File: src/rtl/xif_copro_commit_queue.sv
`default_nettype none
// ============================================================================
// Module      : xif_copro_commit_queue
// Description : In-flight instruction queue for an XIF coprocessor. Entries
//               are accepted speculatively, wait for the core's commit/kill,
//               leave in order once committed and are dropped when killed.
//               Define XIF_COPRO_COMMIT_BYPASS_EN to let a commit of a SPEC
//               head entry present pop_valid_o in the same cycle.
// Revision    : 1.0 - initial release
// ============================================================================
module xif_copro_commit_queue #(
  parameter int DEPTH    = 4,
  parameter int ID_WIDTH = 4,
  parameter int NUM_RS   = 2,
  parameter int XLEN     = 32
) (
  input  logic                       clk_i,
  input  logic                       rst_ni,
  input  logic                       flush_i,
  input  logic                       push_valid_i,
  output logic                       push_ready_o,
  input  logic [ID_WIDTH-1:0]        push_id_i,
  input  logic [31:0]                push_instr_i,
  input  logic [1:0]                 push_mode_i,
  input  logic [NUM_RS*XLEN-1:0]     push_rs_i,
  input  logic                       commit_valid_i,
  input  logic [ID_WIDTH-1:0]        commit_id_i,
  input  logic                       commit_kill_i,
  output logic                       pop_valid_o,
  input  logic                       pop_ready_i,
  output logic [ID_WIDTH-1:0]        pop_id_o,
  output logic [31:0]                pop_instr_o,
  output logic [1:0]                 pop_mode_o,
  output logic [NUM_RS*XLEN-1:0]     pop_rs_o,
  output logic                       killed_valid_o,
  output logic [ID_WIDTH-1:0]        killed_id_o,
  output logic [$clog2(DEPTH+1)-1:0] usage_o,
  output logic                       full_o,
  output logic                       empty_o
);

  localparam int c_PTR_W = (DEPTH > 1) ? $clog2(DEPTH) : 1;
  localparam int c_CNT_W = $clog2(DEPTH + 1);
  localparam logic [c_PTR_W-1:0] c_LAST_PTR  = c_PTR_W'(DEPTH - 1);
  localparam logic [c_CNT_W-1:0] c_DEPTH_CNT = c_CNT_W'(DEPTH);

  typedef enum logic [1:0] {
    ST_FREE      = 2'd0,
    ST_SPEC      = 2'd1,
    ST_COMMITTED = 2'd2,
    ST_KILLED    = 2'd3
  } entry_state_e;

  entry_state_e                r_state     [DEPTH];
  entry_state_e                w_state_nxt [DEPTH];
  entry_state_e                w_push_state;
  logic [ID_WIDTH-1:0]         r_id        [DEPTH];
  logic [31:0]                 r_instr     [DEPTH];
  logic [1:0]                  r_mode      [DEPTH];
  logic [NUM_RS*XLEN-1:0]      r_rs        [DEPTH];
  logic [c_PTR_W-1:0]          r_head;
  logic [c_PTR_W-1:0]          r_tail;
  logic [c_CNT_W-1:0]          r_usage;

  entry_state_e                w_head_state;
  logic [ID_WIDTH-1:0]         w_head_id;
  logic                        w_push_fire;
  logic                        w_pop_fire;
  logic                        w_kill_drop;
  logic                        w_release;
  logic                        w_bypass;

  function automatic logic [c_PTR_W-1:0] f_next_ptr(input logic [c_PTR_W-1:0] ptr);
    return (ptr == c_LAST_PTR) ? '0 : ptr + 1'b1;
  endfunction

  assign w_head_state = r_state[r_head];
  assign w_head_id    = r_id[r_head];

  // Ready comes from the registered count only: no push into a full queue,
  // even if the head leaves in the same cycle.
  assign push_ready_o = (r_usage < c_DEPTH_CNT);
  assign w_push_fire  = push_valid_i & push_ready_o;

`ifdef XIF_COPRO_COMMIT_BYPASS_EN
  // A plain commit hitting the SPEC head is presented immediately.
  assign w_bypass = commit_valid_i & ~commit_kill_i &
                    (w_head_state == ST_SPEC) & (w_head_id == commit_id_i);
`else
  assign w_bypass = 1'b0;
`endif

  assign pop_valid_o    = (w_head_state == ST_COMMITTED) | w_bypass;
  assign w_pop_fire     = pop_valid_o & pop_ready_i;
  // Killed heads drain one per cycle without a consumer handshake.
  assign w_kill_drop    = (w_head_state == ST_KILLED);
  assign w_release      = w_pop_fire | w_kill_drop;
  assign killed_valid_o = w_kill_drop;

  // Data outputs read zero unless the matching valid is up.
  assign pop_id_o    = pop_valid_o ? w_head_id        : '0;
  assign pop_instr_o = pop_valid_o ? r_instr[r_head]  : '0;
  assign pop_mode_o  = pop_valid_o ? r_mode[r_head]   : '0;
  assign pop_rs_o    = pop_valid_o ? r_rs[r_head]     : '0;
  assign killed_id_o = w_kill_drop ? w_head_id        : '0;

  assign usage_o = r_usage;
  assign full_o  = (r_usage == c_DEPTH_CNT);
  assign empty_o = (r_usage == '0);

  // Next state per entry: commit/kill match, then head release, then push write.
  always_comb begin
    w_push_state = ST_SPEC;
    if (commit_valid_i && (commit_id_i == push_id_i)) begin
      w_push_state = commit_kill_i ? ST_KILLED : ST_COMMITTED;
    end
    for (int i = 0; i < DEPTH; i++) begin
      w_state_nxt[i] = r_state[i];
      if (commit_valid_i && (r_state[i] == ST_SPEC) && (r_id[i] == commit_id_i)) begin
        w_state_nxt[i] = commit_kill_i ? ST_KILLED : ST_COMMITTED;
      end
      if (w_release && (c_PTR_W'(i) == r_head)) begin
        w_state_nxt[i] = ST_FREE;
      end
      if (w_push_fire && (c_PTR_W'(i) == r_tail)) begin
        w_state_nxt[i] = w_push_state;
      end
    end
  end

  // Entry state registers; flush clears everything ahead of any other update.
  always_ff @(posedge clk_i or negedge rst_ni) begin
    if (!rst_ni) begin
      for (int i = 0; i < DEPTH; i++) r_state[i] <= ST_FREE;
    end else if (flush_i) begin
      for (int i = 0; i < DEPTH; i++) r_state[i] <= ST_FREE;
    end else begin
      for (int i = 0; i < DEPTH; i++) r_state[i] <= w_state_nxt[i];
    end
  end

  // Payload storage, qualified by entry state so it needs no reset.
  always_ff @(posedge clk_i) begin
    if (w_push_fire && !flush_i) begin
      r_id[r_tail]    <= push_id_i;
      r_instr[r_tail] <= push_instr_i;
      r_mode[r_tail]  <= push_mode_i;
      r_rs[r_tail]    <= push_rs_i;
    end
  end

  // Head/tail pointers and occupancy count.
  always_ff @(posedge clk_i or negedge rst_ni) begin
    if (!rst_ni) begin
      r_head  <= '0;
      r_tail  <= '0;
      r_usage <= '0;
    end else if (flush_i) begin
      r_head  <= '0;
      r_tail  <= '0;
      r_usage <= '0;
    end else begin
      if (w_push_fire) r_tail <= f_next_ptr(r_tail);
      if (w_release)   r_head <= f_next_ptr(r_head);
      if (w_push_fire && !w_release) begin
        r_usage <= r_usage + 1'b1;
      end else if (!w_push_fire && w_release) begin
        r_usage <= r_usage - 1'b1;
      end
    end
  end

endmodule
`default_nettype wire

File: config.mk
export PLATFORM = ihp-sg13g2
export DESIGN_NAME = xif_copro_commit_queue
export DESIGN_NICKNAME = d
export VERILOG_FILES = /design/src/rtl/xif_copro_commit_queue.sv
export SDC_FILE = /design/constraint.sdc
export NUM_CORES = 1
export LEC_CHECK = 0
export BUFFER_PORTS_ARGS = -buffer_cell sg13g2_buf_4
export CAP_MARGIN = 10
export CORE_UTILIZATION = 50
export DETAILED_ROUTE_END_ITERATION = 10
export PLACE_DENSITY = 0.72
export SKIP_CTS_REPAIR_TIMING = 1
export SYNTH_ARGS = -nofsm -noshare
export SYNTH_HDL_FRONTEND = slang
export SYNTH_SLANG_ARGS = --single-unit
File: constraint.sdc
create_clock -name clk_i -period 1.7 [get_ports clk_i]
set_clock_uncertainty 0.05 [all_clocks]
set_input_delay 0.34 -clock clk_i [delete_from_list [all_inputs] [get_ports clk_i]]
set_output_delay 0.34 -clock clk_i [all_outputs]
set_load 0.01 [all_outputs]
# ---- Yosys cells after proc, flatten, opt, wreduce, memory -nomap -nowiden
# Memory sizes are Yosys's and may differ from the RTL's.
# Cells that the tools add are included.
dict set report word_totals {
  mem_count 4
  mem_bits_rw 408
  ff_bits 15
  elab_cells 108
  inputBits 113
  output_inout_bits 114
}
dict set report classes {
  reduce_logical 33
  magnitude_cmp 2
  n_eq_ne 20
  addsub 4
  n_mux 34
  n_bitwise 4
}
# name words word_bits rd rd_ports_with_merged_regs write_ports line
set memory_table {}
lappend memory_table {r_rs 4 64 1 0 1 60} ;# logic [NUM_RS*XLEN-1:0] r_rs [DEPTH];
lappend memory_table {r_instr 4 32 1 0 1 58} ;# logic [31:0] r_instr [DEPTH];
lappend memory_table {r_id 4 4 5 0 1 57} ;# logic [ID_WIDTH-1:0] r_id [DEPTH];
lappend memory_table {r_mode 4 2 1 0 1 59} ;# logic [1:0] r_mode [DEPTH];
# operator count
set op_table {}
lappend op_table {{$mux 64} 1}
lappend op_table {{$mux 2} 22}
lappend op_table {{$mux 32} 1}
lappend op_table {{$eq 4x4->1} 5}
lappend op_table {{$logic_and 1x1->1} 20}
lappend op_table {{$reduce_bool 4->1} 4}
lappend op_table {{$mux 3} 3}
lappend op_table {{$eq 2x1->1 const B} 4}
lappend op_table {{$eq 2x2->1 const A} 4}
lappend op_table {{$eq 2x2->1 const B} 4}
lappend op_table {{$mux 4} 2}
lappend op_table {{$mux 8} 1}
lappend op_table {{$add 2x1->2 const B} 2}
lappend op_table {{$bmux 2 s2} 1}
lappend op_table {{$eq 1x2->1 const A} 2}
lappend op_table {{$logic_not 2->1} 2}
lappend op_table {{$reduce_bool 2->1} 2}
lappend op_table {{$add 3x1->3 const B} 1}
lappend op_table {{$eq 3x3->1 const B} 1}
lappend op_table {{$ge 3x3->1 const B} 1}
lappend op_table {{$logic_not 1->1} 3}
lappend op_table {{$logic_not 3->1} 1}
lappend op_table {{$lt 3x3->1 const B} 1}
lappend op_table {{$mux 1} 3}
lappend op_table {{5 further kinds} 6}

# ---- Depth between registers and ports, before layout
# Gate-level depths: netlist of the first run.
dict set report depth {
  ltp_word 11
  depth_mapped 10
  depth_no_buf 5
}

# ---- Worst setup path before layout of the first run
# OpenSTA, ideal clock, no wires.
dict set report synth_path {
  path_type {input to register}
  startpoint {input port push_valid_i}
  endpoint {memory r_id[0][2]}
  slack_ns 0.325
  t_required_ns 1.528
  arrival_ns 1.203
  path_buffers 5
  setup_time_ns 0.122
  path_stages 9
  cell_sequence {nor2b_2 buf_8 and2_1 buf_4 nor2b_2 buf_8 buf_16 buf_16 mux2_1}
}
dict set report synth_between {
  elab_chain_len 4
}
# item line
set synth_lines {}
lappend synth_lines {{start: declaration} 20} ;# input logic push_valid_i,
lappend synth_lines {{$and 1x1->1} 83} ;# assign w_push_fire = push_valid_i & push_ready_o;
lappend synth_lines {{$logic_and 1x1->1} 144} ;# if (w_push_fire && !flush_i) begin
lappend synth_lines {{$mux 1} 144}
lappend synth_lines {{$mux 1 (implied by the code)} 145} ;# r_id[r_tail] <= push_id_i;
lappend synth_lines {{end: declaration} 57}
# No other way between the ends.

# ---- Final worst setup path of the first run
dict set report layout_path {
  startpoint {register r_head[1]}
  endpoint {output port pop_rs_o[8]}
}
dict set report layout_between {
  elab_chain_len 6
  elab_cells_between_ends 7
  classes_between {eq/ne: 1; mux: 4; bitwise: 1; memory: 1}
}
# item line
set layout_lines {}
lappend layout_lines {{start: declaration} 61} ;# logic [c_PTR_W-1:0] r_head;
lappend layout_lines {{start signal: assignment} 164} ;# if (w_release) r_head <= f_next_ptr(r_head);
lappend layout_lines {{$not 2->3 (implied by the code)} 77} ;# assign w_head_state = r_state[r_head];
lappend layout_lines {{$bmux 2 s2} 77}
lappend layout_lines {{$mux 2 (implied by the code) (2 in a row)} 77}
lappend layout_lines {{$eq 2x2->1} 93} ;# assign pop_valid_o = (w_head_state == ST_COMMITTED) | w_bypass;
lappend layout_lines {{$mux 64 (*)} 104} ;# assign pop_rs_o = pop_valid_o ? r_rs[r_head] : '0;
lappend layout_lines {{end: declaration} 34} ;# output logic [NUM_RS*XLEN-1:0] pop_rs_o,
# Mark *: on every way between the ends. The rest lies on a longest branch, timed or not. The select of a mux whose other input is x is not followed.

==> impl_metrics.env, run 1 <==
export IMPL_status="finished, violations left"
export IMPL_failed_checks="negative setup slack"
export IMPL_yosysWarnings=1
export IMPL_clock_latency_ps=350
export IMPL_timing_fmax_ghz=0.5458
export IMPL_grt_pass1_vias=12930
export IMPL_leakagePower_uw=2.065
export IMPL_critPathMaxStageDelay_ps=230
export IMPL_postSynthCellCount=1279
export IMPL_vias_per_cell=5.648
export IMPL_synthFlopType="dfrbpq_1"
export IMPL_wirelength_um=63100
export IMPL_cp_max_fo=7
export IMPL_top_usage_layer="Metal2"
export IMPL_post_place_ws_ps=-1.913
export IMPL_cp_num_buf_inv=4
export IMPL_slowest_stage="mux4_1"
export IMPL_ir_drop_mv=9.324
export IMPL_first_iter_violations=395
export IMPL_path_delay_family="buffers and inverters"
export IMPL_core_um2=72530
export IMPL_diodes=0
export IMPL_root_buffer="buf_8"
export IMPL_multi_input_area_um2=13630
export IMPL_first_pass_iters=4
export IMPL_clk_pin_slew_ps=30
export IMPL_yosysTopAreaCell="dfrbpq_1"
export IMPL_hold_path_class="primary input to flip-flop"
export IMPL_regToRegSetupSlack_ps=230
export IMPL_period_minus_slack_ps=1832
export IMPL_htree_levels=3
export IMPL_grtUsagemetal4=0
export IMPL_drc=0
export IMPL_finalSetupViolations=103
export IMPL_grt_usage=0.08682
export IMPL_holdPathStages=2
export IMPL_max_cap_violations=0
export IMPL_synth_avg_cell_area_um2=28.61
export IMPL_setup_slack_ps=-132.3
export IMPL_ff2ff_path_depth=7
export IMPL_grt_use_metal3=0.1466
export IMPL_pin_count=227
export IMPL_metal2_usage=0.2059
export IMPL_ys_top_cells_by_area="dfrbpq_1 (57%), mux2_1 (20%), mux4_1 (11%), and2_1 (2.6%), buf_8 (2.4%)"
export IMPL_die_y_um=305.5
export IMPL_worstPathRequired_ps=1310
export IMPL_io_buffers=226
export IMPL_worstSetupStartpointType="flip-flop"
export IMPL_grt_ovfl_total=0
export IMPL_tightest_slew_ps=314.8
export IMPL_cts_tree="built"
export IMPL_die_area_um2=93350
export IMPL_timing_rr_start="usage_o[2]"
export IMPL_power_per_cell_area_nw_per_um2=657.2
export IMPL_final_nets=2142
export IMPL_drv_fanout=0
export IMPL_synth_distinct_cells=34
export IMPL_fill_cells=3264
export IMPL_cts_buffers=62
export IMPL_dp_hpwl_um=48500
export IMPL_netlist_area_um2=36590
export IMPL_slew_viol_final=0
export IMPL_grt_pass1_wl_um=95430
export IMPL_relSlewSlack=0.8744
export IMPL_antenna_found_initial=0
export IMPL_synth_seq_cells=423
export IMPL_drive_gt1_frac=0.2093
export IMPL_crit_chain="mux4_1 > nor2b_2 > buf_8 > buf_16 > buf_8 > and2_1 > buf_4"
export IMPL_final_util=0.6336
export IMPL_cp_end_kind="output pin"
export IMPL_routedWlPerCell_um=31.07
export IMPL_cp_common_cell="buf_8"
export IMPL_cts_sinks=423
export IMPL_taps=0
export IMPL_ys_seq_area_frac=0.5663
export IMPL_synth_top_area_frac=0.5663
export IMPL_gp_congestion=0.5116
export IMPL_num_vias=11470
export IMPL_r2r_end="r_rs[1][3]"
export IMPL_seq_area_um2=20730
export IMPL_grt_max_degree=9
export IMPL_die_w_um=305.5
export IMPL_clock_path_buffers=3
export IMPL_hold_end="r_tail[1]"
export IMPL_rows=71
export IMPL_rsz0062_at_grt="yes"
export IMPL_critPathArrivalTime_ps=1440
export IMPL_hold_viol_final=0
export IMPL_start_util=0.5046
export IMPL_antenna_left=0
export IMPL_period_share=1.078
export IMPL_worstHoldStart="flush_i"
export IMPL_area_delta_synth_final_pct=25.57
export IMPL_critical_path_class="flip-flop to output pin"
[sequential cells by signal (all words and copies together), names as in the netlist]
signal / count
r_head: 2
r_id: 16
r_instr: 128
r_mode: 8
r_rs: 256
r_state: 8
r_tail: 2
usage_o: 3
[layer usage]
layer | wire (µm) | vias to the layer above
Metal1 | - | 6194
Metal2 | 33650 | 5195
Metal3 | 29090 | 80
Metal4 | 362 | 2
Metal5 | 3 | -
[cells by family (layout without fill, tap and decap cells)]
kind of cell,Yosys count,after routing,synth area share
AOI/OAI and AO/OA,22,22,0.006246
xor gates and xnor gates,24,24,0.009520
buffers and inverters,118,463,0.06173
DFF,423,423,0.5663
muxes,516,516,0.3126
other,1,408,0.0001983
and+or+nand+nor,175,175,0.04348
[stage by stage]
| step | area [µm²] | TNS [ps] | std cells | total power [µW] | hold slack [ps] |
|---|---|---|---|---|---|
| final | 45950 | -7985 | 2031 | 30200 | 93.62 |
| after global routing | 45950 | -20860 | 2031 | 31180 | 48.93 |
| after CTS | 44990 | -30430 | 2019 | 30280 | 60.23 |
| after detailed placement | 42230 | -3.628 | 1953 | 22290 | 259.2 |
| after global placement | 42230 | -1140 | 1953 | 22130 | 257.6 |
| after floorplan | 39550 | 0 | 1686 | 21280 | 248.5 |
[worst max path at each step]
stage                       from               to  slack [ps]  cells after the start
global placement    push_valid_i      r_rs[2][44]         -40                      7
floorplan           push_valid_i       r_id[0][2]         330                      9
CTS                    r_head[0]  pop_instr_o[26]        -380                      5
global route           r_head[1]      pop_rs_o[8]        -260                      7
finish                 r_head[1]      pop_rs_o[8]        -130                      7
detailed placement  push_valid_i      r_rs[2][51]          -2                      7
[cell usage after synthesis, types with 3 or more instances]
library cell / number
xor2_1: 3
a21o_1: 3
nor2b_1: 9
nand3_1: 12
buf_8: 37
nor3_1: 11
o21ai_1: 8
nor2_2: 3
and2_1: 105
buf_4: 11
mux4_1: 104
buf_2: 26
xnor2_1: 21
buf_16: 18
nor4_1: 3
mux2_1: 412
buf_1: 18
nand2_1: 9
nor2_1: 11
dfrbpq_1: 423
inv_1: 8
a21oi_1: 7
[cell usage in the layout, fill, tap and decap left out, drive strengths merged]
master  synthesis  layout
dfrbpq        423     423
nand2           9       9
and3            1       1
nor2b          11      11
nand4           1       1
o21ai           8       8
nor3           11      11
xnor2          21      21
mux4          104     104
a21oi           8       8
nor4            3       3
nand3          12      12
inv             8       9
xor2            3       3
nand2b          3       3
a22oi           1       1
mux2          412     412
or3             1       1
nand3b          2       2
buf           110     454
and2          105     105
nor2           14      14
or2             2       2
tiehi           1     408
a221oi          2       2
a21o            3       3
[final cells by class]
cell class / instances / share of cell area
clock buffer: 65 / 0.05990
clock inverter: 1 / 0.0001185
inverter: 8 / 0.0009476
multi-input combinational: 737 / 0.2966
sequential: 423 / 0.4510
tie: 408 / 0.06444
timing repair buffer: 389 / 0.1269
[worst reg2reg max path: stages (launching register included)]
cell      delay [ps]
dfrbpq_1         260
nand3b_1         200
nand2b_2         180
nor2_2           100
buf_8            120
buf_8             90
buf_1            160
mux2_1           200
[where the power goes]
part	total, µW	switching [µW]	internal, µW
sequential	18800	1100	17700
combinational	3430	1040	2400
clock	7980	2830	5140
(Power assumes the default switching activity.)
==> run 2, diff against run 1 <==
REMOVE_ABC_BUFFERS = 1   (was not set)
==> impl_metrics.env, run 2 (synthesis results as in run 1) <==
export IMPL_vias_per_cell=5.626
export IMPL_largest_register="r_rs"
export IMPL_power_internal_uw=25270
export IMPL_gp_congestion=0.5068
export IMPL_num_vias=11390
export IMPL_cp_common_cell="buf_8"
export IMPL_grt_max_degree=9
export IMPL_worstHoldStart="flush_i"
export IMPL_dp_hpwl_um=48290
export IMPL_timing_fmax_ghz=0.5533
export IMPL_first_iter_violations=396
export IMPL_critPathArrivalTime_ps=1420
export IMPL_mostFrequentLayoutCell="dfrbpq_1"
export IMPL_final_nets=2135
export IMPL_cp_end_kind="output pin"
export IMPL_root_buffer="buf_8"
export IMPL_rows=71
export IMPL_relSlewSlack=0.8867
export IMPL_area_delta_synth_final_pct=26.37
export IMPL_seq_area_um2=20730
export IMPL_diodes=0
export IMPL_clkPwrFrac=0.263
export IMPL_clock_latency_ps=350
export IMPL_multi_input_area_um2=13640
export IMPL_setup_slack_ps=-107.4
export IMPL_drv_fanout=0
export IMPL_slowest_stage="mux4_1"
export IMPL_worstPathRequired_ps=1310
export IMPL_pin_count=227
export IMPL_io_buffers=226
export IMPL_drc=0
export IMPL_largest_register_ff_count=256
export IMPL_rsz0062_at_grt="yes"
export IMPL_ff2ff_path_depth=6
export IMPL_routedWlPerCell_um=31.24
export IMPL_antenna_found_initial=0
export IMPL_largestRegisters="r_rs: 256 flops, r_instr: 128 flops, r_id: 16 flops"
export IMPL_antenna_left=0
export IMPL_max_cap_violations=0
export IMPL_hold_path_class="primary input to flip-flop"
export IMPL_worstSetupStartpointType="flip-flop"
export IMPL_core_um2=72530
export IMPL_finalSetupViolations=103
export IMPL_r2r_end="r_rs[1][49]"
export IMPL_hold_end="r_tail[1]"
export IMPL_first_pass_iters=4
export IMPL_path_delay_family="buffers and inverters"
export IMPL_grt_usage=0.08806
export IMPL_power_per_cell_area_nw_per_um2=653.6
export IMPL_period_minus_slack_ps=1807
export IMPL_start_util=0.5046
export IMPL_cp_max_fo=8
export IMPL_critPathMaxStageDelay_ps=220
export IMPL_grt_pass1_vias=13250
export IMPL_cts_buffers=62
export IMPL_drive_gt1_frac=0.2149
export IMPL_die_y_um=305.5
export IMPL_grt_ovfl_total=0
export IMPL_swShare=0.1639
export IMPL_final_area_um2=46250
export IMPL_hold_viol_final=0
export IMPL_final_cell_mix="dfrbpq_1 (419), mux2_1 (412), tiehi (408), buf_4 (230), mux4_1 (104)"
export IMPL_period_share=1.063
export IMPL_p_sw_uw=4955
export IMPL_clock_path_buffers=3
export IMPL_p_comb_frac=0.115
export IMPL_tightest_slew_ps=284.1
export IMPL_finalSetupTns_ps=-6002
export IMPL_slew_viol_final=0
export IMPL_die_area_um2=93350
export IMPL_timing_rr_start="usage_o[2]"
export IMPL_grt_pass1_wl_um=97360
export IMPL_holdPathStages=2
export IMPL_die_w_um=305.5
export IMPL_crit_start="r_head[1]"
export IMPL_leakagePower_uw=2.057
export IMPL_seqPwrFrac=0.622
export IMPL_wirelength_um=63220
export IMPL_critical_path_class="flip-flop to output pin"
export IMPL_taps=0
export IMPL_status="finished, violations left"
export IMPL_final_util=0.6376
export IMPL_fill_cells=3225
export IMPL_cts_tree="built"
export IMPL_crit_chain="mux4_1 > nor2b_2 > buf_8 > buf_16 > buf_8 > and2_1 > buf_4"
export IMPL_htree_levels=3
export IMPL_cp_num_buf_inv=4
export IMPL_clk_pin_slew_ps=30
export IMPL_cts_sinks=423
export IMPL_failed_checks="negative setup slack"
export IMPL_regToRegSetupSlack_ps=180
export IMPL_placed_cell_area_um2=42600
export IMPL_ir_drop_mv=11.48
## run 2: cell count changes in the layout (fill, tap and decap cells not counted), sizes merged
cell | before | now
buf | 454 | 447
## run 2: cell type report
cell class	count	share of cell area
Clock buffer	65	0.05952
Clock inverter	1	0.0001177
Inverter	8	0.0009416
Multi-Input combinational cell	737	0.2950
Sequential cell	423	0.4482
Tie cell	408	0.06403
Timing Repair Buffer	382	0.1322
## run 2: how the worst max path moves through the flow
stage	end	slack, ps	cells past startpoint
2_1_floorplan	r_id[3][0]	-4280	3
3_3_place_gp	r_rs[3][59]	-90	6
3_5_place_dp	r_rs[3][59]	-40	6
4_1_cts	pop_rs_o[2]	-400	7
5_1_grt	pop_rs_o[35]	-220	8
6_report	pop_id_o[2]	-110	7
## run 2: per-layer routing
layer   wire length [µm]  track usage  vias up
Metal5                 0            0        -
Metal3             29730       0.1514       61
Metal1                 -            -     6178
Metal4               413    0.0001365        0
Metal2             33080       0.2054     5148
## run 2: power groups by stage
stage	registers [µW]	logic (µW)	clock network, µW
2_1_floorplan	18500	2800	0
3_3_place_gp	18800	3350	0
3_5_place_dp	18900	3410	0
4_1_cts	18800	3460	8060
5_1_grt	19100	3780	8410
6_report	18800	3470	7960
## run 2: stage by stage
step / hold WS (ps) / power, µW / cells / worst slack, ps
after floorplan: 249.4 / 21270 / 1576 / -4278
after global placement: 257.5 / 22170 / 1955 / -87.24
after detailed placement: 259.2 / 22330 / 1955 / -40.27
after CTS: 59.86 / 30330 / 2021 / -400.0
after global routing: 59.18 / 31260 / 2024 / -224.5
final: 109.1 / 30220 / 2024 / -107.4
==> run 3, diff against run 2 <==
clock period = 2.2 ns   (was 1.7 ns; I/O delays follow)
==> impl_metrics.env, run 3 (synthesis results as in run 1) <==
export IMPL_swShare=0.1644
export IMPL_clkPwrFrac=0.263
export IMPL_grt_pass1_vias=13150
export IMPL_routedWlPerCell_um=31.24
export IMPL_drv_fanout=0
export IMPL_cp_depth=5
export IMPL_clk_pin_slew_ps=30
export IMPL_period_share=0.9522
export IMPL_worstPathRequired_ps=1710
export IMPL_taps=0
export IMPL_antenna_found_initial=0
export IMPL_clock_path_buffers=3
export IMPL_critPathMaxStageDelay_ps=360
export IMPL_dp_cells=1946
export IMPL_cp_max_fo=8
export IMPL_relSlewSlack=0.8306
export IMPL_grt_ovfl_total=0
export IMPL_timing_fmax_ghz=0.4774
export IMPL_power_per_cell_area_nw_per_um2=519.8
export IMPL_wirelength_um=62890
export IMPL_num_vias=11450
export IMPL_gp_congestion=0.5189
export IMPL_die_y_um=305.5
export IMPL_io_buffers=226
export IMPL_die_area_um2=93350
export IMPL_largest_register="r_rs"
export IMPL_power_internal_uw=19470
export IMPL_crit_start="r_head[1]"
export IMPL_regToRegSetupSlack_ps=640
export IMPL_period_minus_slack_ps=2095
export IMPL_cts_sinks=423
export IMPL_ir_drop_mv=10.82
export IMPL_finalSetupTns_ps=0
export IMPL_first_pass_iters=4
export IMPL_tightest_slew_ps=424.6
export IMPL_cp_num_buf_inv=3
export IMPL_largest_register_ff_count=256
export IMPL_final_nets=2124
export IMPL_grt_usage=0.08796
export IMPL_dp_hpwl_um=48580
export IMPL_cts_buffers=62
export IMPL_crit_chain="buf_2 > buf_1 > mux4_1 > and2_1 > buf_4"
export IMPL_path_delay_family="buffers and inverters"
export IMPL_p_sw_uw=3830
export IMPL_ff2ff_path_depth=6
export IMPL_worstSetupStartpointType="flip-flop"
export IMPL_seqPwrFrac=0.624
export IMPL_cts_tree="built"
export IMPL_area_delta_synth_final_pct=22.48
export IMPL_timing_rr_start="usage_o[2]"
export IMPL_core_um2=72530
export IMPL_hold_path_class="primary input to flip-flop"
export IMPL_mostFrequentLayoutCell="dfrbpq_1"
export IMPL_first_iter_violations=298
export IMPL_clock_latency_ps=350
export IMPL_r2r_end="r_instr[3][30]"
export IMPL_critPathArrivalTime_ps=1600
export IMPL_start_util=0.5046
export IMPL_crit_end="pop_rs_o[17]"
export IMPL_p_comb_frac=0.113
export IMPL_top_usage_layer="Metal2"
export IMPL_leakagePower_uw=2.098
export IMPL_drc=0
export IMPL_root_buffer="buf_8"
export IMPL_grt_max_degree=9
export IMPL_largestRegisters="r_rs: 256 flops, r_instr: 128 flops, r_id: 16 flops"
export IMPL_slew_viol_final=0
export IMPL_antenna_left=0
export IMPL_final_cell_mix="dfrbpq_1 (421), mux2_1 (412), tiehi (408), buf_4 (240), and2_1 (105)"
export IMPL_status="completed"
export IMPL_max_cap_violations=0
export IMPL_rsz0062_at_grt="yes"
export IMPL_drive_gt1_frac=0.1888
export IMPL_die_w_um=305.5
export IMPL_fin_cells=2013
export IMPL_grt_pass1_wl_um=97200
export IMPL_finalSetupViolations=0
export IMPL_diodes=0
export IMPL_critical_path_class="flip-flop to output pin"
export IMPL_grtUsagemetal4=0
export IMPL_rows=71
export IMPL_htree_levels=3
export IMPL_slowest_stage="buf_1"
export IMPL_cp_end_kind="output pin"
export IMPL_metal2_usage=0.2041
export IMPL_grt_use_metal3=0.1522
export IMPL_hold_viol_final=0
export IMPL_pin_count=227
export IMPL_vias_per_cell=5.686
[run 3: cell types whose count changed in the layout (fill, tap and decap cells not counted), sizes merged]
cell  before  now
buf      447  436
[run 3: through the flow]
stage,total power [µW],hold slack [ps],util,instance area [µm²],setup WS [ps]
after floorplan,16440,249.4,-,37330,-3878
after global placement,17110,257.9,0.5781,41930,169.0
after detailed placement,17250,259.5,0.5781,41930,160.2
after CTS,23410,172.0,0.6161,44690,-249.0
after global routing,24080,163.2,0.6180,44820,-24.82
final,23300,218.6,0.6180,44820,105.3
[run 3: routing by layer]
layer,wire length (µm),up-vias,share of wire
Metal1,-,6153,-
Metal2,32910,5235,0.52
Metal3,29710,57,0.47
Metal4,277,0,0.0044
Metal5,0,-,0
[run 3: worst min-delay path by stage]
stage	startpoint	endpoint	slack (ps)	depth (start not counted)
2_1_floorplan	r_instr[1][10]	r_instr[1][10]	250	1
3_3_place_gp	r_rs[2][7]	r_rs[2][7]	260	1
3_5_place_dp	r_rs[1][11]	r_rs[1][11]	260	1
4_1_cts	flush_i	usage_o[2]	170	2
5_1_grt	flush_i	usage_o[2]	160	2
6_report	flush_i	usage_o[2]	220	2
[run 3: area by class of cell]
class	count	area, µm²
clock buffer	65	2752
clock inverter	1	5.443
fill	3330	27700
inverter	8	43.55
multi-input combinational	737	13610
sequential	423	20730
tie	408	2961
timing repair buffer	371	4725
[run 3: power by group through the flow]
stage / clock network [µW] / registers (µW) / logic [µW]
5_1_grt: 6470 / 14700 / 2880
2_1_floorplan: 0 / 14300 / 2170
4_1_cts: 6210 / 14500 / 2650
3_5_place_dp: 0 / 14600 / 2610
6_report: 6140 / 14500 / 2630
3_3_place_gp: 0 / 14500 / 2560
